The PDK used here is ASAP7 with modified .lib files: the timing, capacitance and power values were changed, while the .lef, .gds and wire RC files are unchanged. All results below are for the modified .lib, and differ from what the original PDK gives.

### src/rtl/stopwatch_pkg.sv
// stopwatch_pkg: shared state encoding, digit types and constants for the stopwatch controller
package stopwatch_pkg;
  localparam int DIGIT_W = 4;
  typedef logic [DIGIT_W-1:0] digit_t;
  typedef struct packed {
    digit_t minute;
    digit_t tensec;
    digit_t onesec;
    digit_t tenth;
  } time_t;
  localparam time_t ZERO_TIME = '0;
  typedef enum logic [2:0] {IDLE, RUN, STOP, LAP, DONE} state_t;
endpackage

### src/rtl/stopwatch_ctrl_if.sv
// stopwatch_ctrl_if: link between the stopwatch controller (master) and the BCD counter (slave)
interface stopwatch_ctrl_if;
  import stopwatch_pkg::*;
  digit_t cnt_minute, cnt_tensec, cnt_onesec, cnt_tenth;
  logic cnt_cascade, cnt_enable, cnt_up, cnt_clear;
  modport master (
    input  cnt_minute, cnt_tensec, cnt_onesec, cnt_tenth, cnt_cascade,
    output cnt_enable, cnt_up, cnt_clear
  );
  modport slave (
    output cnt_minute, cnt_tensec, cnt_onesec, cnt_tenth, cnt_cascade,
    input  cnt_enable, cnt_up, cnt_clear
  );
endinterface

### src/rtl/sw_button_cond.sv
// sw_button_cond: synchronize, optionally debounce (STOPWATCH_DEBOUNCE_EN) and edge-detect one button into a press pulse
module sw_button_cond #(
  parameter int DEBOUNCE_CYC = 500000
) (
  input  logic clk,
  input  logic reset,
  input  logic btn,
  output logic press
);
  logic [1:0] sync;
  logic level, level_q;
  always_ff @(posedge clk or posedge reset)
    if (reset) sync <= '0;
    else sync <= {sync[0], btn};
`ifdef STOPWATCH_DEBOUNCE_EN
  localparam int CW = $clog2(DEBOUNCE_CYC + 1);
  logic [CW-1:0] stable;
  // accept the synchronized level only after it has differed from the accepted one for DEBOUNCE_CYC cycles
  always_ff @(posedge clk or posedge reset)
    if (reset) begin
      stable <= '0;
      level  <= 1'b0;
    end else if (sync[1] == level) stable <= '0;
    else if (stable == CW'(DEBOUNCE_CYC - 1)) begin
      stable <= '0;
      level  <= sync[1];
    end else stable <= stable + CW'(1);
`else
  assign level = sync[1] & (DEBOUNCE_CYC >= 1);
`endif
  always_ff @(posedge clk or posedge reset)
    if (reset) begin
      level_q <= 1'b0;
      press   <= 1'b0;
    end else begin
      level_q <= level;
      press   <= level & ~level_q;
    end
endmodule

### src/rtl/stopwatch_ctrl.sv
// stopwatch_ctrl: run/stop/lap/count-down sequencing for a BCD stopwatch counter.
// Define STOPWATCH_DEBOUNCE_EN to enable full button debounce.
module stopwatch_ctrl
  import stopwatch_pkg::*;
#(
  parameter int TICK_DIV     = 5000000,
  parameter int DEBOUNCE_CYC = 500000
) (
  input  logic   clk,
  input  logic   reset,
  input  logic   btn_start,
  input  logic   btn_lap,
  input  logic   btn_dir,
  stopwatch_ctrl_if.master cnt,
  output digit_t disp_minute,
  output digit_t disp_tensec,
  output digit_t disp_onesec,
  output digit_t disp_tenth,
  output logic   running,
  output logic   lap_active,
  output logic   alarm,
  output logic   ovf
);
  localparam int PW = $clog2(TICK_DIV);
  state_t state, nxt;
  logic [PW-1:0] presc;
  time_t live, lap_q;
  logic p_start, p_lap, p_dir, zero_down, latch, tog, clr_nxt, clr_q, up_q, en_q;
  sw_button_cond #(.DEBOUNCE_CYC(DEBOUNCE_CYC)) u_start (.clk(clk), .reset(reset), .btn(btn_start), .press(p_start));
  sw_button_cond #(.DEBOUNCE_CYC(DEBOUNCE_CYC)) u_lap   (.clk(clk), .reset(reset), .btn(btn_lap),   .press(p_lap));
  sw_button_cond #(.DEBOUNCE_CYC(DEBOUNCE_CYC)) u_dir   (.clk(clk), .reset(reset), .btn(btn_dir),   .press(p_dir));
  assign live = {cnt.cnt_minute, cnt.cnt_tensec, cnt.cnt_onesec, cnt.cnt_tenth};
  assign running = state inside {RUN, LAP};
  assign lap_active = state == LAP;
  assign alarm = state == DONE;
  assign zero_down = !up_q && live == ZERO_TIME;
  assign latch = state == RUN && nxt == LAP;
  assign cnt.cnt_enable = running && presc == PW'(TICK_DIV - 1);
  assign cnt.cnt_up = up_q;
  assign cnt.cnt_clear = clr_q;
  assign {disp_minute, disp_tensec, disp_onesec, disp_tenth} = lap_active ? lap_q : live;
  // reaching zero while counting down wins so the counter never borrows past 0.0.0.0
  always_comb begin
    nxt = state;
    tog = 1'b0;
    clr_nxt = 1'b0;
    case (state)
      IDLE: begin
        nxt = p_start ? (up_q ? RUN : DONE) : IDLE;
        tog = p_dir;
      end
      RUN:  nxt = zero_down ? DONE : p_start ? STOP : p_lap ? LAP : RUN;
      LAP:  nxt = zero_down ? DONE : p_start ? STOP : p_lap ? RUN : LAP;
      STOP: begin
        nxt = p_start ? RUN : p_lap ? IDLE : STOP;
        clr_nxt = !p_start && p_lap;
        tog = p_dir;
      end
      DONE: begin
        nxt = (p_start || p_lap) ? IDLE : DONE;
        clr_nxt = p_start || p_lap;
      end
      default: nxt = IDLE;
    endcase
  end
  always_ff @(posedge clk or posedge reset)
    if (reset) begin
      state <= IDLE;
      presc <= '0;
      up_q  <= 1'b1;
      clr_q <= 1'b0;
      en_q  <= 1'b0;
      lap_q <= ZERO_TIME;
      ovf   <= 1'b0;
    end else begin
      state <= nxt;
      up_q  <= up_q ^ tog;
      clr_q <= clr_nxt;
      en_q  <= cnt.cnt_enable;
      presc <= (clr_q || cnt.cnt_enable) ? '0 : running ? presc + PW'(1) : presc;
      if (latch) lap_q <= live;
      ovf <= clr_q ? 1'b0 : ovf | (en_q & cnt.cnt_cascade & up_q);
    end
endmodule

### src/flat_wrapper.sv
// flat-port wrapper written by rule: the top's interface ports become plain ports
module stopwatch_ctrl_flat import stopwatch_pkg::*;
#(
  parameter int TICK_DIV     = 5000000,
  parameter int DEBOUNCE_CYC = 500000
)
  (clk, reset, btn_start, btn_lap, btn_dir, disp_minute, disp_tensec, disp_onesec, disp_tenth, running, lap_active, alarm, ovf, cnt_cnt_minute, cnt_cnt_tensec, cnt_cnt_onesec, cnt_cnt_tenth, cnt_cnt_cascade, cnt_cnt_enable, cnt_cnt_up, cnt_cnt_clear);
  stopwatch_ctrl_if cnt_i ();
  input  logic clk;
  input  logic reset;
  input  logic btn_start;
  input  logic btn_lap;
  input  logic btn_dir;
  output digit_t disp_minute;
  output digit_t disp_tensec;
  output digit_t disp_onesec;
  output digit_t disp_tenth;
  output logic running;
  output logic lap_active;
  output logic alarm;
  output logic ovf;
  input wire logic [$bits(cnt_i.cnt_minute)-1:0] cnt_cnt_minute;
  input wire logic [$bits(cnt_i.cnt_tensec)-1:0] cnt_cnt_tensec;
  input wire logic [$bits(cnt_i.cnt_onesec)-1:0] cnt_cnt_onesec;
  input wire logic [$bits(cnt_i.cnt_tenth)-1:0] cnt_cnt_tenth;
  input wire logic [$bits(cnt_i.cnt_cascade)-1:0] cnt_cnt_cascade;
  output wire logic [$bits(cnt_i.cnt_enable)-1:0] cnt_cnt_enable;
  output wire logic [$bits(cnt_i.cnt_up)-1:0] cnt_cnt_up;
  output wire logic [$bits(cnt_i.cnt_clear)-1:0] cnt_cnt_clear;
  assign cnt_i.cnt_minute = cnt_cnt_minute;
  assign cnt_i.cnt_tensec = cnt_cnt_tensec;
  assign cnt_i.cnt_onesec = cnt_cnt_onesec;
  assign cnt_i.cnt_tenth = cnt_cnt_tenth;
  assign cnt_i.cnt_cascade = cnt_cnt_cascade;
  assign cnt_cnt_enable = cnt_i.cnt_enable;
  assign cnt_cnt_up = cnt_i.cnt_up;
  assign cnt_cnt_clear = cnt_i.cnt_clear;
  stopwatch_ctrl #(.TICK_DIV(TICK_DIV), .DEBOUNCE_CYC(DEBOUNCE_CYC)) u_core (.clk(clk), .reset(reset), .btn_start(btn_start), .btn_lap(btn_lap), .btn_dir(btn_dir), .cnt(cnt_i), .disp_minute(disp_minute), .disp_tensec(disp_tensec), .disp_onesec(disp_onesec), .disp_tenth(disp_tenth), .running(running), .lap_active(lap_active), .alarm(alarm), .ovf(ovf));
endmodule
### config.mk
export PLATFORM = asap7
export DESIGN_NAME = stopwatch_ctrl_flat
export DESIGN_NICKNAME = d
export VERILOG_FILES = /design/src/rtl/stopwatch_pkg.sv /design/src/rtl/stopwatch_ctrl_if.sv /design/src/rtl/sw_button_cond.sv /design/src/rtl/stopwatch_ctrl.sv /design/src/flat_wrapper.sv
export SDC_FILE = /design/constraint.sdc
export NUM_CORES = 1
export LEC_CHECK = 0
export ABC_AREA = 1
export BC_NLDM_LIB_FILES = /design/modified/asap7sc7p5t_AO_RVT_FF_nldm_211120.lib /design/modified/asap7sc7p5t_INVBUF_RVT_FF_nldm_220122.lib /design/modified/asap7sc7p5t_OA_RVT_FF_nldm_211120.lib /design/modified/asap7sc7p5t_SIMPLE_RVT_FF_nldm_211120.lib /design/modified/asap7sc7p5t_SEQ_RVT_FF_nldm_220123.lib
export BUFFER_PORTS_ARGS = -buffer_cell BUFx4_ASAP7_75t_R
export CORE_ASPECT_RATIO = 2
export CORE_UTILIZATION = 59
export CORNER = BC
export DETAILED_ROUTE_END_ITERATION = 12
export PLACE_DENSITY = 0.82
export SLEW_MARGIN = 10
export SYNTH_ARGS = -nofsm -noshare
export SYNTH_HDL_FRONTEND = slang
export SYNTH_SLANG_ARGS = --single-unit
### constraint.sdc
# times in ps, capacitances in fF
create_clock -name clk -period 435 [get_ports clk]
set_input_delay 65.25 -clock clk [delete_from_list [all_inputs] [get_ports clk]]
set_output_delay 65.25 -clock clk [all_outputs]
set_load 1 [all_outputs]
### asap7_excerpts/config.mk
# Excerpt of asap7/config.mk
# A value set with ?= is a default, which the design's own settings replace.
export DONT_USE_CELLS          = *x1p*_ASAP7* *xp*_ASAP7*
export DONT_USE_CELLS          += SDF* ICG*
export IO_PLACER_H             ?= M4
export IO_PLACER_V             ?= M5
export PLACE_DENSITY ?= 0.60
export MIN_ROUTING_LAYER       ?= M2
export MIN_CLK_ROUTING_LAYER   ?= M4
export MAX_ROUTING_LAYER       ?= M7
### asap7_excerpts/tech.lef
# Excerpt of asap7/lef/asap7_tech_1x_201209.lef
LAYER M2
  TYPE ROUTING ;
  DIRECTION HORIZONTAL ;
  WIDTH 0.018 ;
  PITCH 0.045 0.036 ;
END M2
LAYER M3
  TYPE ROUTING ;
  DIRECTION VERTICAL ;
  PITCH 0.036 ;
  WIDTH 0.018 ;
END M3
LAYER M4
  TYPE ROUTING ;
  DIRECTION HORIZONTAL ;
  PITCH 0.048 ;
  WIDTH 0.024 ;
END M4
LAYER M5
  TYPE ROUTING ;
  DIRECTION VERTICAL ;
  PITCH 0.048 ;
  WIDTH 0.024 ;
END M5
LAYER M6
  TYPE ROUTING ;
  DIRECTION HORIZONTAL ;
  PITCH 0.064 ;
  WIDTH 0.032 ;
END M6
LAYER M7
  TYPE ROUTING ;
  DIRECTION VERTICAL ;
  PITCH 0.064 ;
  WIDTH 0.032 ;
  TYPE ROUTING ;
  DIRECTION VERTICAL ;
END M7
# Excerpt of asap7/lef/asap7sc7p5t_28_R_1x_220121a.lef
SITE asap7sc7p5t
  CLASS CORE ;
  SIZE 0.054 BY 0.270 ;
END asap7sc7p5t
### asap7_excerpts/setRC.tcl
# Excerpt of asap7/setRC.tcl
# kohm/um and fF/um, for estimates until the routed wires are extracted.
set_layer_rc -layer M2 -resistance 4.62311E-02 -capacitance 1.84542E-01
set_layer_rc -layer M3 -resistance 3.63251E-02 -capacitance 1.53955E-01
set_layer_rc -layer M4 -resistance 2.03083E-02 -capacitance 1.89434E-01
set_layer_rc -layer M5 -resistance 1.93005E-02 -capacitance 1.71593E-01
set_layer_rc -layer M6 -resistance 1.18619E-02 -capacitance 1.76146E-01
set_layer_rc -layer M7 -resistance 1.25311E-02 -capacitance 1.47030E-01
set_wire_rc -signal -resistance 3.23151E-02 -capacitance 1.73323E-01
set_wire_rc -clock -resistance 5.13971E-02 -capacitance 1.44549E-01
### asap7_excerpts/modified/cells.lib
/* modified .lib: these are not the original PDK's values */
/* Excerpt of the modified library that the flow read. Cells: for some kinds of gate, the type with
   the most total area after synthesis (run 1). Some cells of the worst setup path after layout (run
   1) are included. Delay tables are given for some arcs of that path, cut to the rows and columns
   near its slews and loads. Further tables are examples, with their first few index points only.
   Units and nominal conditions, the same in each file, are given once. Everything else is left out.
   */
/* /design/modified/asap7sc7p5t_AO_RVT_FF_nldm_211120.lib (modified) */
library (asap7sc7p5t_AO_RVT_FF_nldm_211120) {
  delay_model : table_lookup;
  capacitive_load_unit (1,ff);
  leakage_power_unit : "1pW";
  time_unit : "1ps";
  voltage_unit : "1V";
  nom_voltage : 0.77;
  lu_table_template (delay_template_7x7_x1) {
    variable_1 : input_net_transition;
    variable_2 : total_output_net_capacitance;
  }
  cell (AOI21x1_ASAP7_75t_R) {
    area : 0.11664;
    leakage_power () {
      value : 134.924;
    }
    pin (Y) {
      direction : output;
      function : "(!A1 * !B) + (!A2 * !B)";
      timing () {
        related_pin : "A1";
        timing_sense : negative_unate;
        timing_type : combinational;
        cell_rise (delay_template_7x7_x1) {
          index_1 ("5, 10, 20");
          index_2 ("0.36, 0.72, 1.44");
          values ( \
            "11.3991, 13.3783, 17.1494", \
            "13.1949, 15.3952, 19.2316", \
            "15.6519, 18.1854, 22.7086" \
          );
        }
      }
    }
    pin (A1) {
      direction : input;
      capacitance : 1.04142;
      rise_capacitance : 1.02756;
      fall_capacitance : 1.04142;
    }
    pin (A2) {
      direction : input;
      capacitance : 0.915407;
      rise_capacitance : 0.914626;
      fall_capacitance : 0.915407;
    }
    pin (B) {
      direction : input;
      capacitance : 1.04296;
      rise_capacitance : 1.04296;
      fall_capacitance : 1.04087;
    }
  }
}
/* /design/modified/asap7sc7p5t_INVBUF_RVT_FF_nldm_220122.lib (modified) */
library (asap7sc7p5t_INVBUF_RVT_FF_nldm_211120) {
  lu_table_template (delay_template_7x7_x1) {
    variable_1 : input_net_transition;
    variable_2 : total_output_net_capacitance;
  }
  cell (BUFx4_ASAP7_75t_R) {
    area : 0.10206;
    pin (Y) {
      direction : output;
      function : "A";
      timing () {
        related_pin : "A";
        timing_sense : positive_unate;
        timing_type : combinational;
        cell_fall (delay_template_7x7_x1) {
          index_1 ("5, 10, 20, 40");
          index_2 ("2.88, 5.76, 11.52");
          values ( \
            "26.1473, 29.6871, 35.5641", \
            "28.225, 31.8297, 37.728", \
            "33.0119, 36.5955, 42.4912", \
            "41.5859, 45.244, 51.1907" \
          );
        }
      }
    }
    pin (A) {
      direction : input;
      capacitance : 0.523769;
      rise_capacitance : 0.523769;
      fall_capacitance : 0.52334;
    }
  }
  cell (BUFx6f_ASAP7_75t_R) {
    area : 0.1458;
    leakage_power () {
      value : 373.13;
    }
    pin (Y) {
      direction : output;
      function : "A";
    }
    pin (A) {
      direction : input;
      capacitance : 1.19984;
      rise_capacitance : 1.19984;
      fall_capacitance : 1.19666;
    }
  }
  cell (INVx1_ASAP7_75t_R) {
    area : 0.04374;
    leakage_power () {
      value : 42.0749;
    }
    pin (Y) {
      direction : output;
      function : "!A";
      timing () {
        related_pin : "A";
        timing_sense : negative_unate;
        timing_type : combinational;
        cell_rise (delay_template_7x7_x1) {
          index_1 ("10, 20, 40, 80");
          index_2 ("0.72, 1.44");
          values ( \
            "9.05991, 12.0182", \
            "11.9003, 15.8298", \
            "15.8682, 21.0791", \
            "21.328, 28.4826" \
          );
        }
      }
    }
    pin (A) {
      direction : input;
      capacitance : 0.854645;
      rise_capacitance : 0.854598;
      fall_capacitance : 0.854645;
    }
  }
}
/* /design/modified/asap7sc7p5t_OA_RVT_FF_nldm_211120.lib (modified) */
library (asap7sc7p5t_OA_RVT_FF_nldm_211120) {
  lu_table_template (delay_template_7x7_x1) {
    variable_1 : input_net_transition;
    variable_2 : total_output_net_capacitance;
  }
  cell (OAI21x1_ASAP7_75t_R) {
    area : 0.11664;
    leakage_power () {
      value : 263.735;
    }
    pin (Y) {
      direction : output;
      function : "(!A1 * !A2) + (!B)";
      timing () {
        related_pin : "A1";
        timing_sense : negative_unate;
        timing_type : combinational;
        cell_rise (delay_template_7x7_x1) {
          index_1 ("5, 10");
          index_2 ("0.72, 1.44, 2.88");
          values ( \
            "11.1312, 13.9285, 19.3406", \
            "13.3291, 16.0825, 21.5112" \
          );
        }
      }
    }
    pin (A1) {
      direction : input;
      capacitance : 1.58619;
      rise_capacitance : 1.58619;
      fall_capacitance : 1.5679;
    }
    pin (A2) {
      direction : input;
      capacitance : 1.38102;
      rise_capacitance : 1.37934;
      fall_capacitance : 1.38102;
    }
    pin (B) {
      direction : input;
      capacitance : 1.76498;
      rise_capacitance : 1.76419;
      fall_capacitance : 1.76498;
    }
  }
}
/* /design/modified/asap7sc7p5t_SIMPLE_RVT_FF_nldm_211120.lib (modified) */
library (asap7sc7p5t_SIMPLE_RVT_FF_nldm_250407) {
  lu_table_template (delay_template_7x7) {
    variable_1 : input_net_transition;
    variable_2 : total_output_net_capacitance;
  }
  power_lut_template (power_template_7x7) {
    variable_1 : input_transition_time;
    variable_2 : total_output_net_capacitance;
  }
  cell (AND2x2_ASAP7_75t_R) {
    area : 0.08748;
    pin (Y) {
      direction : output;
      function : "(A * B)";
      timing () {
        related_pin : "B";
        timing_sense : positive_unate;
        timing_type : combinational;
        cell_fall (delay_template_7x7) {
          index_1 ("20, 40");
          index_2 ("1.44, 2.88");
          values ( \
            "35.6622, 39.8956", \
            "44.8012, 49.3023" \
          );
        }
      }
    }
    pin (A) {
      direction : input;
      capacitance : 0.599459;
      rise_capacitance : 0.599459;
      fall_capacitance : 0.58749;
    }
    pin (B) {
      direction : input;
      capacitance : 0.611632;
      rise_capacitance : 0.610707;
      fall_capacitance : 0.611632;
    }
  }
  cell (AND3x1_ASAP7_75t_R) {
    area : 0.08748;
    cell_leakage_power : 127.03;
    leakage_power () {
      value : 127.03;
    }
    pin (Y) {
      direction : output;
      function : "(A * B * C)";
    }
    pin (A) {
      direction : input;
      capacitance : 0.692521;
      rise_capacitance : 0.691567;
      fall_capacitance : 0.692521;
    }
    pin (B) {
      direction : input;
      capacitance : 0.649194;
      rise_capacitance : 0.649194;
      fall_capacitance : 0.637353;
    }
    pin (C) {
      direction : input;
      capacitance : 0.684142;
      rise_capacitance : 0.684142;
      fall_capacitance : 0.671487;
    }
  }
  cell (NAND2x1_ASAP7_75t_R) {
    area : 0.08748;
    cell_leakage_power : 165.762;
    leakage_power () {
      value : 165.762;
    }
    pin (Y) {
      direction : output;
      function : "(!A) + (!B)";
      internal_power () {
        related_pin : "B";
        rise_power (power_template_7x7) {
          index_1 ("5, 10");
          index_2 ("0.72, 1.44, 2.88");
          values ( \
            "0.261582, 0.285994, 0.30833", \
            "0.238578, 0.259758, 0.284393" \
          );
        }
      }
    }
    pin (A) {
      direction : input;
      capacitance : 1.25162;
      rise_capacitance : 1.25162;
      fall_capacitance : 1.21256;
    }
    pin (B) {
      direction : input;
      capacitance : 1.25344;
      rise_capacitance : 1.25157;
      fall_capacitance : 1.25344;
    }
  }
  cell (NAND2x2_ASAP7_75t_R) {
    area : 0.1458;
    pin (Y) {
      direction : output;
      function : "(!A) + (!B)";
      timing () {
        related_pin : "B";
        timing_sense : negative_unate;
        timing_type : combinational;
        cell_rise (delay_template_7x7) {
          index_1 ("40, 80");
          index_2 ("2.88, 5.76, 11.52");
          values ( \
            "29.4172, 39.4711, 55.2197", \
            "39.9011, 53.1019, 73.7976" \
          );
        }
      }
    }
    pin (A) {
      direction : input;
      capacitance : 2.43494;
      rise_capacitance : 2.43494;
      fall_capacitance : 2.36198;
    }
    pin (B) {
      direction : input;
      capacitance : 2.57724;
      rise_capacitance : 2.57282;
      fall_capacitance : 2.57724;
    }
  }
  cell (NOR2x1_ASAP7_75t_R) {
    area : 0.08748;
    cell_leakage_power : 74.3141;
    leakage_power () {
      value : 74.3141;
    }
    pin (Y) {
      direction : output;
      function : "(!A * !B)";
      timing () {
        related_pin : "B";
        timing_sense : negative_unate;
        timing_type : combinational;
        cell_fall (delay_template_7x7) {
          index_1 ("10, 20, 40");
          index_2 ("1.44, 2.88");
          values ( \
            "17.2374, 23.9005", \
            "21.7104, 29.6596", \
            "27.5821, 38.0141" \
          );
        }
      }
      internal_power () {
        related_pin : "B";
        rise_power (power_template_7x7) {
          index_1 ("5, 10");
          index_2 ("0.72, 1.44, 2.88");
          values ( \
            "1.11893, 1.14479, 1.16559", \
            "1.09018, 1.11163, 1.13989" \
          );
        }
      }
    }
    pin (A) {
      direction : input;
      capacitance : 0.91513;
      rise_capacitance : 0.88431;
      fall_capacitance : 0.91513;
    }
    pin (B) {
      direction : input;
      capacitance : 0.92752;
      rise_capacitance : 0.92752;
      fall_capacitance : 0.925873;
    }
  }
  cell (OR4x1_ASAP7_75t_R) {
    area : 0.10206;
    cell_leakage_power : 118.142;
    leakage_power () {
      value : 118.142;
    }
    pin (Y) {
      direction : output;
      function : "(A) + (B) + (C) + (D)";
      timing () {
        related_pin : "A";
        timing_sense : positive_unate;
        timing_type : combinational;
        cell_rise (delay_template_7x7) {
          index_1 ("5, 10, 20");
          index_2 ("0.72, 1.44");
          values ( \
            "18.7285, 22.5955", \
            "21.4045, 25.2761", \
            "25.0933, 29.042" \
          );
        }
      }
    }
    pin (A) {
      direction : input;
      capacitance : 0.630653;
      rise_capacitance : 0.630653;
      fall_capacitance : 0.629165;
    }
    pin (B) {
      direction : input;
      capacitance : 0.589099;
      rise_capacitance : 0.578058;
      fall_capacitance : 0.589099;
    }
    pin (C) {
      direction : input;
      capacitance : 0.587841;
      rise_capacitance : 0.575679;
      fall_capacitance : 0.587841;
    }
    pin (D) {
      direction : input;
      capacitance : 0.605225;
      rise_capacitance : 0.592003;
      fall_capacitance : 0.605225;
    }
  }
  cell (TIEHIx1_ASAP7_75t_R) {
    area : 0.04374;
    cell_leakage_power : 1.24538;
    leakage_power () {
      value : 1.24538;
    }
    pin (H) {
      direction : output;
      function : "1";
    }
  }
  cell (XOR2x2_ASAP7_75t_R) {
    area : 0.16038;
    cell_leakage_power : 324.903;
    leakage_power () {
      value : 324.903;
    }
    pin (Y) {
      direction : output;
      function : "(A * !B) + (!A * B)";
      timing () {
        related_pin : "A";
        timing_sense : non_unate;
        timing_type : combinational;
        cell_rise (delay_template_7x7) {
          index_1 ("5, 10, 20");
          index_2 ("1.44, 2.88");
          values ( \
            "39.1964, 43.5832", \
            "41.6862, 46.08", \
            "46.0163, 50.4138" \
          );
        }
      }
    }
    pin (A) {
      direction : input;
      capacitance : 0.936076;
      rise_capacitance : 0.863596;
      fall_capacitance : 0.936076;
    }
    pin (B) {
      direction : input;
      capacitance : 1.01684;
      rise_capacitance : 1.01684;
      fall_capacitance : 1.01069;
    }
  }
}
/* /design/modified/asap7sc7p5t_SEQ_RVT_FF_nldm_220123.lib (modified) */
library (asap7sc7p5t_SEQ_RVT_FF_nldm_220123) {
  lu_table_template (delay_template_7x7) {
    variable_1 : input_net_transition;
    variable_2 : total_output_net_capacitance;
  }
  power_lut_template (passive_power_template_7x1) {
    variable_1 : input_transition_time;
  }
  cell (DFFASRHQNx1_ASAP7_75t_R) {
    area : 0.37908;
    leakage_power () {
      value : 284.1;
    }
    pin (QN) {
      direction : output;
      function : "IQN";
      timing () {
        related_pin : "CLK";
        timing_sense : non_unate;
        timing_type : rising_edge;
        cell_rise (delay_template_7x7) {
          index_1 ("10, 20, 40");
          index_2 ("2.88, 5.76, 11.52");
          values ( \
            "58.3567, 70.1615, 90.2915", \
            "61.6601, 73.4685, 93.591", \
            "66.4527, 78.2602, 98.3745" \
          );
        }
      }
    }
    pin (CLK) {
      direction : input;
      capacitance : 0.427679;
      rise_capacitance : 0.427679;
      fall_capacitance : 0.427514;
      internal_power () {
        when : "(!D * !RESETN * !SETN * !QN)";
        rise_power (passive_power_template_7x1) {
          index_1 ("5, 10");
          values ( \
            "0.60879, 0.599981" \
          );
        }
      }
    }
    pin (D) {
      direction : input;
      capacitance : 0.529915;
      rise_capacitance : 0.529915;
      fall_capacitance : 0.527434;
    }
    pin (RESETN) {
      direction : input;
      capacitance : 0.682473;
      rise_capacitance : 0.682473;
      fall_capacitance : 0.680258;
    }
    pin (SETN) {
      direction : input;
      capacitance : 0.989791;
      rise_capacitance : 0.987793;
      fall_capacitance : 0.989791;
    }
    ff (IQN,IQNN) {
      clear : "!SETN";
      clocked_on : "CLK";
      next_state : "!D";
      preset : "!RESETN";
    }
  }
}
(results with the modified .lib)
== The excerpt's cells in the synthesized netlist (run 1) ==
{| class="wikitable"
|+ Instances and area
! cell type !! count !! area of all instances (µm²)
|-
| DFFASRHQNx1 || 58 || 21.987
|-
| NOR2x1 || 60 || 5.249
|-
| NAND2x1 || 35 || 3.062
|-
| AOI21x1 || 26 || 3.033
|-
| INVx1 || 54 || 2.362
|-
| AND3x1 || 22 || 1.925
|-
| OAI21x1 || 8 || 0.933
|-
| AND2x2 || 9 || 0.787
|-
| BUFx6f || 5 || 0.729
|-
| NAND2x2 || 4 || 0.583
|-
| XOR2x2 || 2 || 0.321
|-
| OR4x1 || 2 || 0.204
|-
| TIEHIx1 || 1 || 0.044
|-
| types not in the excerpt (15) || 88 || 10.745
|-
| all cells || 374 || 51.963
|}

== Cell delays on the worst setup path of the routed design (run 1) ==
Extracted parasitics: loads include the wires, and delays are computed at the effective capacitance, not at the whole load.

* Kind: register to output
* Clock arrival at the launching flip-flop: 63.9 ps

{| class="wikitable"
|+ Arcs
! cell type !! arc !! edge in and out !! wire delay to the input (ps) !! slew at the input (ps) !! load (fF) !! cell delay (ps)
|-
| DFFASRHQNx1 || CLK to QN || rise to rise || 0.0 || 21.0 || 5.63 || 73.0
|-
| NOR2x2 || B to Y || rise to fall || 0.3 || 53.6 || 3.62 || 33.4
|-
| NAND2x2 || B to Y || fall to rise || 0.3 || 40.1 || 6.34 || 40.8
|-
| NOR2x2 || B to Y || rise to fall || 0.6 || 53.1 || 3.40 || 32.4
|-
| INVx1 || A to Y || fall to rise || 0.1 || 38.5 || 0.97 || 17.3
|-
| NOR2x1 || B to Y || rise to fall || 0.0 || 20.4 || 1.82 || 23.9
|-
| AND2x2 || B to Y || fall to fall || 0.1 || 34.5 || 1.66 || 42.9
|-
| BUFx4 || A to Y || fall to fall || 0.1 || 16.7 || 1.55 || 29.8
|}

* Arrival: 359.1 ps
* Data required time: 369.8 ps
* Slack: 10.6 ps

(results with the modified .lib)
==> results.md, run 1 <==
- Layout area overhead: 22.1%
- Seq/Total Area, Yosys: 0.423
- RSZ-0062 raised after global routing: true
- TritonCTS clock tree: done
- GP Congestion: 0.544
- Fin crit share: 0.976
- Most frequent cell after synthesis: NOR2x1
- IO Pins: 45
- Clock Skew: 3.63 ps
- HPWL Detailed: 776 um
- Ys async rst share: 1.00
- Number of global-route vias before repair: 3349
- Routed wire length: 977 um
- Initial core utilization: 0.609
- Finished Cell Area: 63.4 um2
- DIE HEIGHT: 15.3 um
- Critical Path RT: 370 ps
- TNS Setup: 0 ps
- Synth Register Bits: 58
- Status: finished, final reports clean
- Simple-Gate Fraction of Synth Area: 0.370
- Pre-antenna DRT Iters: 4
- Max Slew Vio Count: 0
- Distinct cells, synth: 28
- WL M4: 62 um
- Fraction of layout cells with a size suffix above 1: 0.275
- Worst-Skew Late Latency: 65 ps
- Clock transition at path regs: 22 ps
- Rel. slew slack: 0.675
- Cell count after synthesis: 374
- CTS Buffer Depth: 2
- Hold wc startpoint: btn_lap
- Largest net degree at the start of global routing: 33
- Mapped Area: 52.0 um2
- M2 WL: 276 um
- Finished Core Util: 0.743
- Max Freq: 2.36 GHz
- Area of the die: 132 um2
- Via-to-Cell Ratio: 5.77
- Worst r2r path cells: 7
- Clock sink total: 58
- H-tree depth: 3
- M3 WL: 600 um
- Max IR drop VDD: 0.00286 V
- Post-layout min period: 424 ps
- Reg-to-reg endpoint: u_core.presc[16]
- Synth top cells by count: NOR2x1, DFFASRHQNx1, INVx1
- Leading area contributor after synthesis: DFFASRHQNx1
- R2r setup slk: 59 ps
- Mean post-synth cell area: 0.139 um2
- Worst-path maximum fanout: 4
- Hold depth: 2
- CP Capture Type: output port
- Via count: 3404
- Core Rows: 48
- DRC Markers: 0
- Mean routed wirelength per cell: 1.66 um
- Final hold vios: 0
- Crit path from: u_core.presc[0]
- CTS root buf: BUFx4
- Cell Pwr Density: 14900 mW/mm2
- Compound-Gate Fraction of Synth Area: 0.126
- Ant. Diodes: 0
- XOR/XNOR Fraction of Synth Area: 0.00617
- Global-route wire length before repair: 1590 um
- Synth Warn #: 1
- Leak: 50.4 nW
- CP Data Arrival Time: 359 ps
- Grt ovf: 0
- Class of the most critical setup path: reg -> out
- Nature of the critical path startpoint: flop
- Top_reg_cell synth: DFFASRHQNx1
- Iteration-0 DRC count of the detailed router: 61
- Largest family of logic cells by synthesized area: simple AND/OR/NAND/NOR gates
- Adder-cell share of the synthesized area: 0
- Core Area: 85.4 um2
- Worst reg2reg startpoint: u_core.presc[8]
- Dpl cell area: 61.5 um2
- Nets: 511
- CTS Buf Count: 9
- Total chip power: 0.946 mW
- Hold Path End: u_core.u_lap.sync[0]
- Number of routed nets with antenna violations: 0
- Yosys top cell area share: 0.423
- I/O Buffers: 44
- Largest cells by area after synthesis: DFFASRHQNx1, NOR2x1, NOR2x2, NAND2x1, AOI21x1
- GR Util All Layers: 0.0977
- Final setup vio count: 0
- Worst-margin pin slew: 104 ps
- Worst hold path type: in -> reg
- Chip width: 8.64 um
- Maximum Capacitance Violations: 0
==> cell usage in the layout (no fill, tap or decap), types with 8 or more instances in the layout <==
cell type / synthesis / final
OAI21x1: 8 / 8
INVx1: 54 / 52
AND3x1: 22 / 22
NOR2x1: 60 / 60
NOR2x2: 28 / 28
INVx2: 5 / 9
TIEHIx1: 1 / 58
AO21x1: 21 / 21
AOI21x1: 26 / 26
BUFx4: 0 / 53
BUFx3: 0 / 10
AND2x2: 9 / 9
NAND2x1: 35 / 35
DFFASRHQNx1: 58 / 58
==> per-layer routing <==
layer	share of wire	global-route usage	vias up
M1	-	-	1340
M2	0.28	0.159	1857
M3	0.61	0.244	176
M4	0.063	0.0265	31
M5	0.039	0.0398	0
M6	0	0	0
M7	0	0	-
==> cell type report <==
| class | count | area (um2) |
|---|---|---|
| Tap cell | 96 | 2.80 |
| Inverter | 60 | 2.76 |
| Timing Repair Buffer | 57 | 5.58 |
| Fill cell | 469 | 21.9 |
| Tie cell | 58 | 2.54 |
| Clock buffer | 10 | 1.24 |
| Multi-Input combinational cell | 245 | 26.1 |
| Clock inverter | 6 | 0.423 |
| Sequential cell | 58 | 22.0 |
==> flip-flops by register name, indices dropped and copies added (netlist names) <==
register and count:
u_core.u_lap.press 1, u_core.u_lap.sync 2, u_core.cnt.cnt_clear 1, u_core.u_dir.level_q 1
u_core.state 3, u_core.u_start.press 1, u_core.cnt.cnt_up 1, u_core.presc 23
u_core.en_q 1, u_core.ovf 1, u_core.u_lap.level_q 1, u_core.u_start.level_q 1
u_core.lap_q 16, u_core.u_dir.sync 2, u_core.u_start.sync 2, u_core.u_dir.press 1
==> power breakdown <==
part	switching (mW)	internal, mW
clock network	0.0772	0.0774
registers	0.0321	0.408
logic	0.178	0.174
total	0.287	0.659
==> cells by family after synthesis <==
logic type,count (synthesis)
and+or+nand+nor,182
buffers and inverters,70
AOI/OAI and AO/OA,61
DFF,58
xor gates and xnor gates,2
other,1
==> per-stage QoR <==
stage | std cells | hold WS, ps | setup WS (ps)
floorplan | 431 | 39.9 | 77.8
global placement | 571 | 40.2 | 66.0
detailed placement | 571 | 41.7 | 63.1
CTS | 587 | 3.14 | 1.55
global route | 590 | 16.3 | -5.03
finish | 590 | 21.4 | 10.6
==> critical path, cell delays in order (launching register included) <==
cell,delay (ps)
DFFASRHQNx1,73
NOR2x2,33
NAND2x2,41
NOR2x2,32
INVx1,17
NOR2x1,24
AND2x2,43
BUFx4,30
==> what timing repair did <==
action	CTS	global route
setup buffers	0	0
hold buffers	0	3
endpoints found under the hold margin	0	3
gates resized for setup	0	1
endpoints found under the setup margin	0	17
==> worst max path at each step <==
stage / end / slack, ps
2_1_floorplan: u_core.presc[8] / 78
3_3_place_gp: u_core.presc[9] / 66
3_5_place_dp: u_core.presc[9] / 63
4_1_cts: cnt_cnt_enable / 2
5_1_grt: cnt_cnt_enable / -5
6_report: cnt_cnt_enable / 11
Power figures use the tool's default switching activity.
==> run 2, diff against run 1 <==
Settings changed: CORE_ASPECT_RATIO 2 to default, SYNTH_HIERARCHICAL from default to 1, SYNTH_MINIMUM_KEEP_SIZE from default to 0.
(results with the modified .lib)
==> run 2 against run 1 <==
Worst hold slack got worse by 14 ps. Synthesized cell count is 6.7% higher. Critical path depth unchanged. Combinational power shrank 4%. Core utilization shrank 3.0 points. Clock skew grew 1.7 ps. Largest power group unchanged.
==> results.md, run 2 <==
- Compound-Gate Fraction of Synth Area: 0.128 (+0.00132)
- Crit path from: u_core/state[0]
- Finished Core Util: 0.713 (-0.0305)
- Filler cells: 462 (-1.5%)
- Pre-antenna DRT Iters: 2 (-2)
- Max IR drop VDD: 0.00421 V (+47%)
- Largest cells by area after synthesis: DFFASRHQNx1, NOR2x2, NOR2x1, INVx1, AOI21x1
- Leading area contributor after synthesis: DFFASRHQNx1
- Fraction of layout cells with a size suffix above 1: 0.260 (-0.0155)
- Nets: 529 (+3.5%)
- Via count: 3580 (+5.2%)
- Nature of the critical path startpoint: flop
- Sequence of cells on the critical path: INVx1 -> NAND2x1 -> NOR2x1 -> INVx2 -> BUFx6f -> AO21x1 -> BUFx4
- Worst slack, placed: 53.2 ps (-9.90 ps)
- Worst-margin pin slew: 131 ps (+26.7 ps)
- Hold wc startpoint: btn_start
- Adder-cell share of the synthesized area: 0 (unchanged)
- TritonCTS clock tree: done
- Core Rows: 35 (-27%)
- Seq/Total Area, Yosys: 0.410 (-0.0129)
- GR Util All Layers: 0.0905 (-0.00725)
- Worst-path maximum fanout: 16 (+12)
- Most frequent cell after synthesis: INVx1
- Status: finished, final reports clean
- Number of global-route vias before repair: 3432 (+2.5%)
- Most frequent cells in the layout: INVx1, DFFASRHQNx1, TIEHIx1, NOR2x1, BUFx4
- Largest Register: u_core/presc
- XOR/XNOR Fraction of Synth Area: 0.0120 (+0.00580)
- Final hold vios: 0 (unchanged)
- Clock Skew: 5.29 ps (+1.67 ps)
- Yosys top cell area share: 0.410 (-0.0129)
- I/O Buffers: 44 (unchanged)
- IO Pins: 45 (unchanged)
- CTS Buffer Depth: 2 (unchanged)
- Post-layout min period: 411 ps (-12.9 ps)
- CTS root buf: BUFx2
- Reg-to-reg endpoint: u_core/presc[13]
- Cell count after synthesis: 399 (+6.7%)
- RSZ-0062 raised after global routing: false
- Buf/Inv on CP: 4 (+2)
- Clock transition at path regs: 29 ps (+8 ps)
- Area of the die: 133 um2 (+0.82%)
- Maximum Capacitance Violations: 0 (unchanged)
- M2 WL: 333 um (+21%)
- Synth top cells by count: INVx1, DFFASRHQNx1, NOR2x1
- Hold depth: 1 (-1)
- Number of routed nets with antenna violations: 0 (unchanged)
- Max stage delay on crit path: 79 ps (+6 ps)
- Critical Path RT: 370 ps (about the same)
- Largest net degree at the start of global routing: 19 (-42%)
- CP Capture Type: output port
- HPWL Detailed: 726 um (-6.5%)
- Worst setup margin: 23.6 ps (+12.9 ps)
- Core Area: 89.8 um2 (+5.2%)
- H-tree depth: 3 (unchanged)
- Max Slew Vio Count: 0 (unchanged)
- Initial core utilization: 0.597 (-0.0119)
- CTS Buf Count: 9 (unchanged)
- Iteration-0 DRC count of the detailed router: 66 (+8.2%)
- Worst hold path type: in -> reg
- Mapped Area: 53.6 um2 (+3.1%)
- Largest register FFs: 23 (unchanged)
- Fin crit share: 0.946 (-0.0297)
- Worst-Skew Late Latency: 62 ps (-3 ps)
- DRC Markers: 0 (unchanged)
- Dpl cells: 564 (-1.2%)
- Ys async rst share: 1.00 (unchanged)
- Global-route wire length before repair: 1590 um (about the same)
- Top sig layer: M5
- Worst r2r path cells: 7 (unchanged)
- WL M4: 100 um (+61%)
- Ant. Diodes: 0 (unchanged)
- Crit-path slowest cell: DFFASRHQNx1
- Mean post-synth cell area: 0.134 um2 (-3.3%)
- Synth Register Bits: 58 (unchanged)
- Distinct cells, synth: 28 (unchanged)
- Regs by FF count: u_core/presc (23), u_core/lap_q (16), u_core/state (3)
- CP Data Arrival Time: 346 ps (-13 ps)
- Largest family of logic cells by synthesized area: simple AND/OR/NAND/NOR gates
- Cell Pwr Density: 14600 mW/mm2 (-2.0%)
- Most common cell after layout, fill and taps aside: INVx1
- Crit path max-delay family: buffers and inverters
- Simple-Gate Fraction of Synth Area: 0.359 (-0.0113)
- Hold Path End: u_core/u_start/sync[0]
- Fin cells: 582 (-1.4%)
- Top_reg_cell synth: DFFASRHQNx1
- Clock sink total: 58 (unchanged)
- Max Freq: 2.43 GHz (+3.1%)
- Grt ovf: 0 (unchanged)
- Synth Warn #: 36 (+35)
- GP Congestion: 0.529 (-2.8%)
- Class of the most critical setup path: reg -> out
- M3 WL: 465 um (-23%)
- Routed wire length: 921 um (-5.7%)
- Mean routed wirelength per cell: 1.58 um (-4.4%)
- TNS Setup: 0 ps (unchanged)
- DIE HEIGHT: 11.5 um (-24%)
- Via-to-Cell Ratio: 6.15 (+6.6%)
- Worst reg2reg startpoint: u_core/presc[0]
- Layout area overhead: 19.4%
- Hold_ws: 6.90 ps (-14.5 ps)
- Final setup vio count: 0 (unchanged)
- Leak: 51.3 nW (+1.9%)
- R2r setup slk: 45 ps (-14 ps)
- Rel. slew slack: 0.591 (-0.0835)
- Chip width: 11.5 um (+34%)
[run 2: routing by layer]
| layer | track usage | vias to the layer above |
|---|---|---|
| M3 | 0.182 | 213 |
| M1 | - | 1384 |
| M5 | 0.0186 | 0 |
| M7 | 0 | - |
| M4 | 0.0290 | 32 |
| M6 | 0 | 0 |
| M2 | 0.213 | 1951 |
[run 2: metrics by stage]
stage | total power, mW | cell area [um2]
after global routing | 0.961 | 64.0
after CTS | 0.937 | 63.8
after detailed placement | 0.790 | 62.1
final | 0.936 | 64.0
after global placement | 0.783 | 62.1
after floorplan | 0.730 | 56.0
[run 2: kinds of logic (layout without fill, tap and decap cells)]
family / after synthesis / in the layout
other cells: 4 / 58
xor+xnor: 4 / 4
buf+inv: 88 / 147
simple gates: 181 / 181
compound gates: 64 / 64
flops: 58 / 58
[run 2: worst max-delay path by stage]
stage,cells after the start,slack [ps],end
floorplan,7,74,u_core/presc[13]
global placement,7,60,u_core/presc[13]
detailed placement,7,53,u_core/presc[13]
CTS,6,8,disp_minute[0]
global route,7,6,disp_minute[0]
finish,7,24,disp_tenth[0]
[run 2: what timing repair did]
item	in CTS	in global routing
hold buffers	0	1
resized for setup	1	0
endpoints found under the setup margin	15	15
setup buffers	0	1
hold endpoints to repair	0	1
[run 2: worst register-to-register path, stage by stage (launching register included)]
cell and delay, ps:
DFFASRHQNx1 71, NOR2x2 39, NAND2x2 39, NOR2x2 53, NAND3x2 73, NOR2x2 33, XOR2x2 50, NOR2x2 14
[run 2: layout make-up]
type	instances	area, um2	area share
multi-input cells	249	26.7	0.417
flip-flops and latches	58	22.0	0.344
well taps	70	2.04	0.0319
clock inverters	5	0.365	0.00570
repair buffers	56	5.64	0.0882
tie cells	58	2.54	0.0396
inverters	75	3.41	0.0533
clock buffers	11	1.30	0.0203
[run 2: power breakdown]
group          switching, mW  total [mW]  internal [mW]
clock                 0.0781       0.155         0.0765
combinational          0.171       0.336          0.164
sequential            0.0366       0.445          0.409
==> run 3, diff against run 2 <==
Settings changed: CORE_UTILIZATION 59 to 54, PLACE_DENSITY 0.82 to 0.79.
Clock period 435 ps to 355 ps, I/O delays scaled along.
(results with the modified .lib)
==> run 3 against run 2 <==
The flow now finishes with violations (negative setup slack). Combinational power increased by 44%. Worst hold slack improved by 4.9 ps. Global-route usage barely moved. Setup slack worse by 28 ps.
==> results.md, run 3 (synthesis gave the netlist of run 2 again) <==
- Failing checks: negative setup slack
- DRC Markers: 0 (unchanged)
- Worst-path maximum fanout: 5 (-11)
- Clock Skew: 5.40 ps (+0.106 ps)
- Fin crit share: 1.01
- Number of global-route vias before repair: 3669 (+6.9%)
- CTS Buf Count: 9 (unchanged)
- Maximum Capacitance Violations: 0 (unchanged)
- Reg area: 22.0 um2 (unchanged)
- Largest register FFs: 23 (unchanged)
- CTS root buf: BUFx2
- Pre-antenna DRT Iters: 2 (unchanged)
- Sequence of cells on the critical path: BUFx3 -> OA21x2 -> NOR2x2 -> BUFx3 -> BUFx3 -> INVx1 -> OR2x2 -> NAND2x1 -> AND3x1
- Layout area overhead: 29.4%
- Via-to-Cell Ratio: 6.01 (-2.3%)
- GP Congestion: 0.551 (+4.2%)
- Fin cells: 635 (+9.1%)
- H-tree depth: 3 (unchanged)
- M3 WL: 493 um (+6.0%)
- HPWL Detailed: 715 um (-1.5%)
- Status: complete, but fails checks
- Fraction of layout cells with a size suffix above 1: 0.339 (+0.0795)
- Post-layout min period: 359 ps
- WL M4: 100 um (unchanged)
- Leak: 61.3 nW (+19%)
- Core Area: 96.6 um2 (+7.5%)
- Largest Register: u_core/presc
- CP dominant cell by count: BUFx3
- Ant. Diodes: 0 (unchanged)
- Via count: 3818 (+6.6%)
- Critical Path RT: 399 ps (+29 ps)
- Dpl cells: 581 (+3.0%)
- Number of routed nets with antenna violations: 0 (unchanged)
- TritonCTS clock tree: done
- CTS Buffer Depth: 2 (unchanged)
- Most frequent cells in the layout: INVx1, DFFASRHQNx1, TIEHIx1, BUFx3, NOR2x1
- Core Rows: 36 (+2.9%)
- Worst hold path type: in -> reg
- Mean routed wirelength per cell: 1.58 um (-0.19%)
- IO Pins: 45 (unchanged)
- RSZ-0062 raised after global routing: true
- Chip width: 12.0 um (+3.7%)
- CP Capture Type: flop
- Grt ovf: 0 (unchanged)
- Final setup vio count: 1 (+1)
- Max Freq: 2.79 GHz
- Filler cells: 500 (+8.2%)
- Regs by FF count: u_core/presc (23), u_core/lap_q (16), u_core/state (3)
- Max stage delay on crit path: 64 ps (-15 ps)
- Final hold vios: 0 (unchanged)
- Max IR drop VDD: 0.00691 V (+64%)
- Largest net degree at the start of global routing: 47 (+28)
- Most common cell after layout, fill and taps aside: INVx1
- Worst-margin pin slew: 122 ps (-8.51 ps)
- Crit-path slowest cell: DFFASRHQNx1
- Worst setup margin: -3.97 ps (-27.5 ps)
- Cell Pwr Density: 17500 mW/mm2 (+19%)
- GR Util All Layers: 0.0901 (-0.000311)
- Nets: 580 (+9.6%)
- Routed wire length: 1000 um (+8.9%)
- M2 WL: 380 um (+14%)
- Area of the die: 143 um2 (+7.6%)
- Global-route wire length before repair: 1640 um (+2.8%)
- Finished Cell Area: 69.3 um2 (+8.3%)
- CP Data Arrival Time: 403 ps (+57 ps)
- Rel. slew slack: 0.618 (+0.0266)
- DIE HEIGHT: 12.0 um (+3.7%)
- Clock sink total: 58 (unchanged)
- Hold_ws: 11.8 ps (+4.85 ps)
- Iteration-0 DRC count of the detailed router: 106 (+61%)
- Nature of the critical path startpoint: flop
- Max Slew Vio Count: 0 (unchanged)
- Multi-input logic area: 27.0 um2 (+1.1%)
- Class of the most critical setup path: reg -> reg
- Worst-Skew Late Latency: 62 ps (about the same)
- Clock transition at path regs: 29 ps (about the same)
- I/O Buffers: 44 (unchanged)
- Initial core utilization: 0.555 (-0.0418)
- Dpl cell area: 63.5 um2 (+2.2%)
## run 3: power by group
group / switching (mW) / total (mW) / internal, mW
combinational: 0.240 / 0.484 / 0.243
clock: 0.0854 / 0.190 / 0.104
sequential: 0.0363 / 0.537 / 0.501
## run 3: layout make-up
type / count / share of cell area
timing repair inverter: 1 / 0.000841
timing repair buffer: 106 / 0.151
tie: 58 / 0.0366
tap: 72 / 0.0303
inverter: 75 / 0.0501
clock inverter: 3 / 0.00231
multi-input combinational: 249 / 0.389
sequential: 58 / 0.317
clock buffer: 13 / 0.0219
## run 3: worst max-delay path, delay by kind of cell, from the launching register on
| kind | cells | cell delay, ps |
|---|---|---|
| compound gates | 1 | 39 |
| buf+inv | 4 | 94 |
| flops | 1 | 64 |
| simple gates | 4 | 142 |
## run 3: worst paths after layout
kind	cells past startpoint	slack [ps]	start	end
worst min register to register	1	39	u_core/u_start/sync[0]	u_core/u_start/sync[1]
worst min-delay path	2	12	btn_start	u_core/u_start/sync[0]
worst max register to register	9	-4	u_core/state[0]	u_core/presc[5]
max in group asynchronous	4	232	reset	u_core/cnt.cnt_up
worst max-delay path	9	-4	u_core/state[0]	u_core/presc[5]
min in group asynchronous	3	19	reset	u_core/u_dir/sync[0]
## run 3: per-layer routing
metal / global-route usage / up-vias / share of wire
M7: 0 / - / 0
M6: 0 / 0 / 0
M5: 0.0271 / 0 / 0.029
M4: 0.0221 / 34 / 0.10
M3: 0.182 / 240 / 0.49
M2: 0.211 / 2059 / 0.38
M1: - / 1485 / -
## run 3: repair_timing
item	in CTS	in global routing
cloned	1	3
pin swaps	9	21
hold buffers	3	1
resized for setup	10	27
setup endpoints to repair	19	32
hold endpoints to repair	3	12
setup buffers	18	12
## run 3: metrics by stage
| step | total power [mW] | TNS (ps) | utilization | setup slack, ps |
|---|---|---|---|---|
| floorplan | 0.894 | -5.26 | - | -5.26 |
| detailed placement | 0.975 | -5.47 | 0.657 | -4.03 |
| global placement | 0.970 | 0 | 0.657 | 5.55 |
| CTS | 1.18 | -4.24 | 0.696 | -4.24 |
| global route | 1.24 | -146 | 0.718 | -15.2 |
| finish | 1.21 | -3.97 | 0.718 | -3.97 |
